### src/rtl/result_uart_tx.sv
// Result frame UART transmitter: sends result_data, then {7'b0, overflow}, as two
// back-to-back 8N1 bytes. tx/busy/done are registered.
`timescale 1ns/1ps
module result_uart_tx #(
  parameter int unsigned CLKS_PER_BIT = 434
) (
  input  logic       clk,
  input  logic       rst,
  input  logic       start,
  input  logic [7:0] result_data,
  input  logic       overflow,
  output logic       tx,
  output logic       busy,
  output logic       done
);

  localparam int unsigned CW = $clog2(CLKS_PER_BIT);
  localparam logic [CW-1:0] LAST_CNT = CW'(CLKS_PER_BIT - 1);

  typedef enum logic [1:0] {IDLE, START_BIT, DATA_BITS, STOP_BIT} state_t;

  state_t        state, state_n;
  logic [CW-1:0] cnt, cnt_n;
  logic [2:0]    bit_idx, bit_idx_n;
  logic          byte_idx, byte_idx_n;
  logic [7:0]    data_q, data_n;
  logic          ovf_q, ovf_n;
  logic [7:0]    shift_q, shift_n;
  logic          tx_n, busy_n, done_n;
  logic          bit_end;
  logic [7:0]    cur_byte;

  assign bit_end  = (cnt == LAST_CNT);
  assign cur_byte = byte_idx ? {7'b0, ovf_q} : data_q;

  always_ff @(posedge clk) begin
    if (rst) begin
      state    <= IDLE;
      cnt      <= '0;
      bit_idx  <= '0;
      byte_idx <= 1'b0;
      data_q   <= '0;
      ovf_q    <= 1'b0;
      shift_q  <= '0;
      tx       <= 1'b1;
      busy     <= 1'b0;
      done     <= 1'b0;
    end else begin
      state    <= state_n;
      cnt      <= cnt_n;
      bit_idx  <= bit_idx_n;
      byte_idx <= byte_idx_n;
      data_q   <= data_n;
      ovf_q    <= ovf_n;
      shift_q  <= shift_n;
      tx       <= tx_n;
      busy     <= busy_n;
      done     <= done_n;
    end
  end

  // Outputs are computed for the cycle after the edge so they leave straight from flops.
  always_comb begin
    state_n    = state;
    cnt_n      = cnt;
    bit_idx_n  = bit_idx;
    byte_idx_n = byte_idx;
    data_n     = data_q;
    ovf_n      = ovf_q;
    shift_n    = shift_q;
    tx_n       = tx;
    busy_n     = busy;
    done_n     = 1'b0;

    case (state)
      IDLE: begin
        tx_n   = 1'b1;
        busy_n = 1'b0;
        if (start) begin
          data_n     = result_data;
          ovf_n      = overflow;
          byte_idx_n = 1'b0;
          cnt_n      = '0;
          state_n    = START_BIT;
          tx_n       = 1'b0;
          busy_n     = 1'b1;
        end
      end

      START_BIT: begin
        if (bit_end) begin
          cnt_n     = '0;
          bit_idx_n = '0;
          shift_n   = cur_byte;
          tx_n      = cur_byte[0];
          state_n   = DATA_BITS;
        end else begin
          cnt_n = cnt + 1'b1;
        end
      end

      DATA_BITS: begin
        if (bit_end) begin
          cnt_n = '0;
          if (bit_idx == 3'd7) begin
            state_n = STOP_BIT;
            tx_n    = 1'b1;
          end else begin
            bit_idx_n = bit_idx + 3'd1;
            shift_n   = {1'b0, shift_q[7:1]};
            tx_n      = shift_q[1];
          end
        end else begin
          cnt_n = cnt + 1'b1;
        end
      end

      STOP_BIT: begin
        if (bit_end) begin
          cnt_n = '0;
          if (!byte_idx) begin
            byte_idx_n = 1'b1;
            state_n    = START_BIT;
            tx_n       = 1'b0;
          end else begin
            byte_idx_n = 1'b0;
            state_n    = IDLE;
            tx_n       = 1'b1;
            busy_n     = 1'b0;
            done_n     = 1'b1;
          end
        end else begin
          cnt_n = cnt + 1'b1;
        end
      end

      default: state_n = IDLE;
    endcase
  end

endmodule

### config.mk
export PLATFORM = asap7
export DESIGN_NAME = result_uart_tx
export DESIGN_NICKNAME = d
export VERILOG_FILES = /design/src/rtl/result_uart_tx.sv
export SDC_FILE = /design/constraint.sdc
export NUM_CORES = 1
export LEC_CHECK = 0
export BUFFER_PORTS_ARGS = -buffer_cell BUFx2_ASAP7_75t_R
export CELL_PAD_IN_SITES_DETAIL_PLACEMENT = 0
export CELL_PAD_IN_SITES_GLOBAL_PLACEMENT = 1
export CORE_MARGIN = 1
export CORE_UTILIZATION = 51
export CORNER = BC
export CTS_CLUSTER_SIZE = 8
export DETAILED_ROUTE_END_ITERATION = 10
export PLACE_DENSITY_LB_ADDON = 0.1
export SLEW_MARGIN = 25
export SYNTH_ARGS = -nofsm -noshare
export SYNTH_HDL_FRONTEND = slang
export SYNTH_SLANG_ARGS = --single-unit
### constraint.sdc
# times in ps, capacitances in fF
create_clock -name clk -period 290 [get_ports clk]
set_input_delay 58 -clock clk [delete_from_list [all_inputs] [get_ports clk]]
set_output_delay 58 -clock clk [all_outputs]
set_load 2 [all_outputs]
==> flow_metrics.tcl, run 1 <==
set metrics [dict create \
    outcome "completed" \
    area_growth_pct 10.6 \
    hold_violations 0 \
    critPathMaxFanout 19 \
    cp.depth 5 \
    pwr-share-seq 0.538 \
    rsz0062_at_grt "false" \
    p_clk_frac 0.339 \
    grt_pass1_wl_um 709 \
    syn_nets 203 \
    initial_core_util 0.534 \
    die_h_um 9.02 \
    drv_slew 0 \
    clkSinkCount 34 \
    vias 1782 \
    comb_power_share 0.124 \
    synth-xor-area-share 0.0128 \
    cts_setup_buffers 0 \
    p_leak_uw 0.0161 \
    portBuffers 14 \
    core_area_um2 47.0 \
    synth_area_um2 25.1 \
    viasPerCell 6.99 \
    cts_buffer_depth 2 \
    whs_path_depth 2 \
    overflow 0 \
    cts_root_buf "BUFx2" \
    fill_cells 268 \
    whs_ps 37.7 \
    syn_area_per_cell_um2 0.132 \
    grt_max_degree 22 \
    ant_nets 0 \
    cp_common_cell "OA21x2" \
    critical-path-top-delay-family "flip-flops" \
    yosysSeqAreaShare 0.395 \
    yosysWarnings 1 \
    peakVddDrop_v 0.00231 \
    drive_above_1_share 0.278 \
    die_width_um 9.02 \
    track_usage 0.0705 \
    drv_cap 0 \
    switching_share 0.257 \
    gp_congestion 0.526 \
    crit_buf_inv 0 \
    synth_adder_area_share 0 \
    hold_class "in -> reg" \
    synth_cells 191 \
    p_sw_uw 91.0 \
    crit_type "reg -> reg" \
    dieArea_um2 81.3 \
    min-delay-start "result_data[5]" \
    drc 0 \
    synth_comb_area_leader "compound AO/OA/AOI/OAI gates" \
    ys_types 30 \
    tightest_slew_ps 107 \
    worst_ep_arrival_time_ps 245 \
    drt-total-wl_um 429 \
    synthArstFlopShare 0 \
    worstReg2RegStart "state[0]$_SDFFE_PP0P_" \
    num_antenna_cells 0 \
    cts-resized-gates 0 \
    ff2ff_setup_slack_ps 76 \
    ys_ff_latch 34 \
    fin_skew_ps 2.86 \
    cpPeakStageDelay_ps 72 \
    cts_made_buffers 5 \
    synth_compound_area_frac 0.273 \
    internal_power_uw 263 \
    timing.slew.headroom 0.665 \
    synthSimpleGateAreaFrac 0.257 \
    tns_ps 0 \
    max_freq_ghz 4.67 \
    cts_hold_buf 0 \
    r2r-end "byte_idx$_SDFFE_PP0P_" \
    fin_nets 216 \
    period_share 0.739 \
    power.density_mw_per_mm2 12800 \
    htreeDepth 2 \
    setup_viol_count_final 0 \
    crit_path_start_kind "flop" \
    first_pass_iters 2 \
    cts_tree "done" \
    cp_cell_sequence "AND2x4 > NAND2x2 > OA21x2 > OA21x2 > OA21x2" \
    path_clk_slew_ps 24 \
    holdPathEnd "data_q[5]$_SDFFE_PP0P_" \
    post_drt_wl_per_cell_um 1.68 \
    end_kind "flop" \
    insertion_delay_ps 38 \
    grt_pass1_vias 1610 \
    drt_iter0_markers 37 \
    required_ps 320 \
    ff2ff_path_depth 5 \
    ys.flop_type "DFFHQNx1" \
    io_pins 15 \
    fin_crit_ps 214 \
    rows 25 \
    dp_hpwl_um 313 \
    worst_path_max_delay_cell "DFFHQNx1" \
]
## cell families after synthesis
family / count (synthesis)
XOR/XNOR: 2
AO/OA/AOI/OAI: 58
flip-flops: 34
AND/OR/NAND/NOR: 68
buffers and inverters: 29
## cells in the mapped netlist (2+ instances only)
cell | number | area share
INVx1 | 20 | 0.035
AND2x2 | 4 | 0.014
OAI21x1 | 4 | 0.019
OR5x1 | 2 | 0.0093
AND3x1 | 6 | 0.021
OA211x2 | 17 | 0.079
DFFHQNx1 | 34 | 0.39
AO21x1 | 14 | 0.049
AND4x1 | 4 | 0.016
BUFx3 | 3 | 0.010
OR4x1 | 5 | 0.020
AOI21x1 | 7 | 0.033
NOR2x1 | 6 | 0.021
BUFx2 | 6 | 0.017
AOI211x1 | 6 | 0.042
OA21x2 | 6 | 0.024
OR3x1 | 18 | 0.063
NAND3x1 | 2 | 0.013
NAND2x1 | 16 | 0.056
## final cells by class
class / instances / area, um^2 / share of cell area
Inverter: 20 / 0.875 / 0.0315
Sequential cell: 34 / 9.91 / 0.357
Timing Repair Buffer: 15 / 1.11 / 0.0399
Multi-Input combinational cell: 128 / 13.6 / 0.491
Tap cell: 50 / 1.46 / 0.0525
Clock buffer: 8 / 0.787 / 0.0283
## cell usage in the layout, fill, tap and decap left out, drive strengths merged
cell | Yosys | final
AND4 | 4 | 4
AO32 | 1 | 1
INV | 20 | 20
XOR2 | 1 | 1
OA211 | 17 | 17
BUF | 9 | 23
DFFHQN | 34 | 34
OR3 | 18 | 18
AOI221 | 1 | 1
AO21 | 14 | 14
OR4 | 6 | 6
AND3 | 6 | 6
NAND3 | 2 | 2
OA21 | 6 | 6
XNOR2 | 1 | 1
AOI211 | 6 | 6
NAND2 | 17 | 17
AND2 | 5 | 5
NOR2 | 6 | 6
AO211 | 1 | 1
AND5 | 1 | 1
OAI21 | 4 | 4
OR5 | 2 | 2
AOI21 | 7 | 7
OR2 | 1 | 1
AO221 | 1 | 1
## power groups by stage
stage	clock network [uW]	logic [uW]	registers, uW
CTS	121	44.1	190
detailed placement	0	43.9	198
finish	120	43.9	191
floorplan	0	40.1	194
global route	125	46.1	191
global placement	0	43.6	198
## stage by stage
step | util | std cells | total power (uW) | worst slack (ps) | instance area [um^2]
2_1_floorplan | - | 191 | 234 | 104 | 25.1
3_3_place_gp | 0.574 | 247 | 241 | 78.6 | 27.0
3_5_place_dp | 0.574 | 247 | 242 | 74.2 | 27.0
4_1_cts | 0.591 | 255 | 355 | 75.7 | 27.8
5_1_grt | 0.591 | 255 | 362 | 69.6 | 27.8
6_report | 0.591 | 255 | 354 | 75.8 | 27.8
## registers in the layout, summed over array words and instances (netlist names)
name and flops:
cnt 9, data_q 8, shift_q 7, bit_idx 3, state 2, busy 1, byte_idx 1, done 1
ovf_q 1, tx 1
## worst max path at each step
stage                          start                       to  slack (ps)
6_report       state[0]$_SDFFE_PP0P_    byte_idx$_SDFFE_PP0P_          76
2_1_floorplan    cnt[4]$_SDFFE_PP0P_  bit_idx[1]$_SDFFE_PP0P_         104
5_1_grt        state[0]$_SDFFE_PP0P_    byte_idx$_SDFFE_PP0P_          70
4_1_cts        state[0]$_SDFFE_PP0P_    byte_idx$_SDFFE_PP0P_          76
3_3_place_gp   state[0]$_SDFFE_PP0P_    byte_idx$_SDFFE_PP0P_          79
3_5_place_dp   state[0]$_SDFFE_PP0P_    byte_idx$_SDFFE_PP0P_          74
## per-layer routing
metal / global-route usage / part of all wire / up-vias / routed length [um]
M1: - / - / 712 / -
M2: 0.163 / 0.42 / 978 / 180
M3: 0.132 / 0.48 / 82 / 205
M4: 0.0307 / 0.082 / 10 / 35
M5: 0.0174 / 0.019 / 0 / 8
M6: 0 / 0 / 0 / 0
M7: 0 / 0 / - / 0
No activity file was read; power rests on OpenSTA's default activity.
==> run 2: changes to the inputs <==
--- a/config.mk
+++ b/config.mk
@@ -9,7 +9,7 @@
 export CELL_PAD_IN_SITES_DETAIL_PLACEMENT = 0
 export CELL_PAD_IN_SITES_GLOBAL_PLACEMENT = 1
 export CORE_MARGIN = 1
-export CORE_UTILIZATION = 51
+export CORE_UTILIZATION = 47
 export CORNER = BC
 export CTS_CLUSTER_SIZE = 8
 export DETAILED_ROUTE_END_ITERATION = 10
==> constraint.sdc (replaced) <==
# times in ps, capacitances in fF
create_clock -name clk -period 220 [get_ports clk]
set_input_delay 44 -clock clk [delete_from_list [all_inputs] [get_ports clk]]
set_output_delay 44 -clock clk [all_outputs]
set_load 2 [all_outputs]
==> run 2 against run 1 <==
Effect of this change: first-iteration DRC count rose by 16%; critical path depth stayed put; utilization shrank 4.0 points; highest routed layer unchanged; non-clock buffer count rose by 4; maximum frequency rose by 7.4%; register-to-register slack worse by 55 ps; largest cell class unchanged; final area increased by 0.73%; hold slack worse by 19 ps; flip-flop and latch count did not move.
==> flow_metrics.tcl, run 2 (synthesis gave the netlist of run 1 again) <==
set metrics [dict create \
    drive_above_1_share 0.292 \
    fin_nets 220 \
    tightest_slew_ps 50.9 \
    fin_ws_ps 20.4 \
    rsz0062_at_grt "false" \
    grt_max_degree 19 \
    critical-path-top-delay-family "simple AND/OR/NAND/NOR gates" \
    whs_path_depth 2 \
    critPathMaxFanout 8 \
    cts_buffer_depth 2 \
    r2r-end "bit_idx[2]$_SDFFE_PP0P_" \
    track_usage 0.0661 \
    setup_viol_count_final 0 \
    final_common_cell "DFFHQNx1" \
    crit_buf_inv 0 \
    ant_nets 0 \
    area_growth_pct 11.4 \
    ff2ff_path_depth 5 \
    p_leak_uw 0.0163 \
    largest_reg_flops 9 \
    fin_skew_ps 4.01 \
    cts_setup_buffers 0 \
    holdPathEnd "busy$_SDFFE_PP0P_" \
    min-delay-start "rst" \
    cts_hold_buf 0 \
    drt-total-wl_um 444 \
    dp_hpwl_um 335 \
    fill_cells 273 \
    cpPeakStageDelay_ps 53 \
    viasPerCell 6.72 \
    grt_pass1_wl_um 751 \
    drv_slew 0 \
    layout_common_cells "DFFHQNx1, BUFx2, INVx1" \
    outcome "completed" \
    ff2ff_setup_slack_ps 20 \
    htreeDepth 2 \
    tns_ps 0 \
    first_pass_iters 3 \
    fin_crit_ps 200 \
    startpoint "cnt[4]$_SDFFE_PP0P_" \
    required_ps 246 \
    worst_ep_arrival_time_ps 225 \
    peakVddDrop_v 0.00376 \
    max_freq_ghz 5.01 \
    end_kind "flop" \
    initial_core_util 0.495 \
    rows 26 \
    cp_cell_sequence "OR2x2 > OR5x1 > AO211x2 > OR3x1 > AOI221x1" \
    clkSinkCount 34 \
    drc 0 \
    core_area_um2 50.8 \
    power.density_mw_per_mm2 15600 \
    cts_tree "done" \
    overflow 0 \
    hold_class "in -> reg" \
    worst_path_max_delay_cell "DFFHQNx1" \
    portBuffers 14 \
    timing.slew.headroom 0.841 \
    top_regs "cnt x9, data_q x8, shift_q x7" \
    period_share 0.907 \
    regMostFlops "cnt" \
    p_total_uw 436 \
    cts-resized-gates 0 \
    num_antenna_cells 0 \
    crit_type "reg -> reg" \
    cts_made_buffers 5 \
    crit_path_start_kind "flop" \
    dieArea_um2 86.7 \
    cts_root_buf "BUFx2" \
    die_width_um 9.31 \
    drt_iter0_markers 43 \
    post_drt_wl_per_cell_um 1.70 \
    insertion_delay_ps 38 \
    place_ws_ps 24.1 \
    drv_cap 0 \
    worstReg2RegStart "cnt[4]$_SDFFE_PP0P_" \
    grt_pass1_vias 1711 \
    path_clk_slew_ps 25 \
    hold_violations 0 \
    die_h_um 9.31 \
    gp_congestion 0.544 \
    vias 1754 \
    io_pins 15 \
]
-- run 2: where the power goes --
| group | switching (uW) | total (uW) | internal (uW) |
|---|---|---|---|
| registers | 6.88 | 249 | 242 |
| clock network | 79.9 | 125 | 44.7 |
| logic | 33.6 | 62.3 | 28.8 |
| total | 120 | 436 | 315 |
-- run 2: layout make-up --
type / count / area, um^2 / area share
multi-input combinational: 128 / 13.6 / 0.487
sequential: 34 / 9.91 / 0.354
tap: 52 / 1.52 / 0.0542
timing repair buffer: 19 / 1.46 / 0.0521
inverter: 20 / 0.875 / 0.0313
clock buffer: 7 / 0.510 / 0.0182
clock inverter: 1 / 0.0729 / 0.00261
-- run 2: worst reg2reg max path: cells and delay by family (launching register included) --
family / cells / stage delay, ps
and+or+nand+nor: 3 / 93
DFF: 1 / 53
AOI/OAI and AO/OA: 2 / 42
-- run 2: worst max-delay path by stage --
stage          cells after the start                      end  slack, ps
3_3_place_gp                       5  bit_idx[1]$_SDFFE_PP0P_         28
3_5_place_dp                       5  bit_idx[1]$_SDFFE_PP0P_         24
6_report                           5  bit_idx[2]$_SDFFE_PP0P_         20
5_1_grt                            5  bit_idx[2]$_SDFFE_PP0P_         15
2_1_floorplan                      5  bit_idx[1]$_SDFFE_PP0P_         34
4_1_cts                            5  bit_idx[2]$_SDFFE_PP0P_         21
-- run 2: per-layer routing --
metal | up-vias | global-route usage | routed length (um)
M5 | 0 | 0.00979 | 4
M6 | 0 | 0 | 0
M3 | 81 | 0.130 | 209
M7 | - | 0 | 0
M4 | 5 | 0.0272 | 38
M2 | 948 | 0.154 | 192
M1 | 720 | - | -
-- run 2: metrics by stage --
step,utilization,instance area [um^2],hold WS [ps],std cells
finish,0.551,28.0,18.7,261
global route,0.551,28.0,17.4,261
CTS,0.551,28.0,18.1,261
detailed placement,0.539,27.4,39.5,253
global placement,0.539,27.4,38.3,253
floorplan,-,25.1,37.0,191
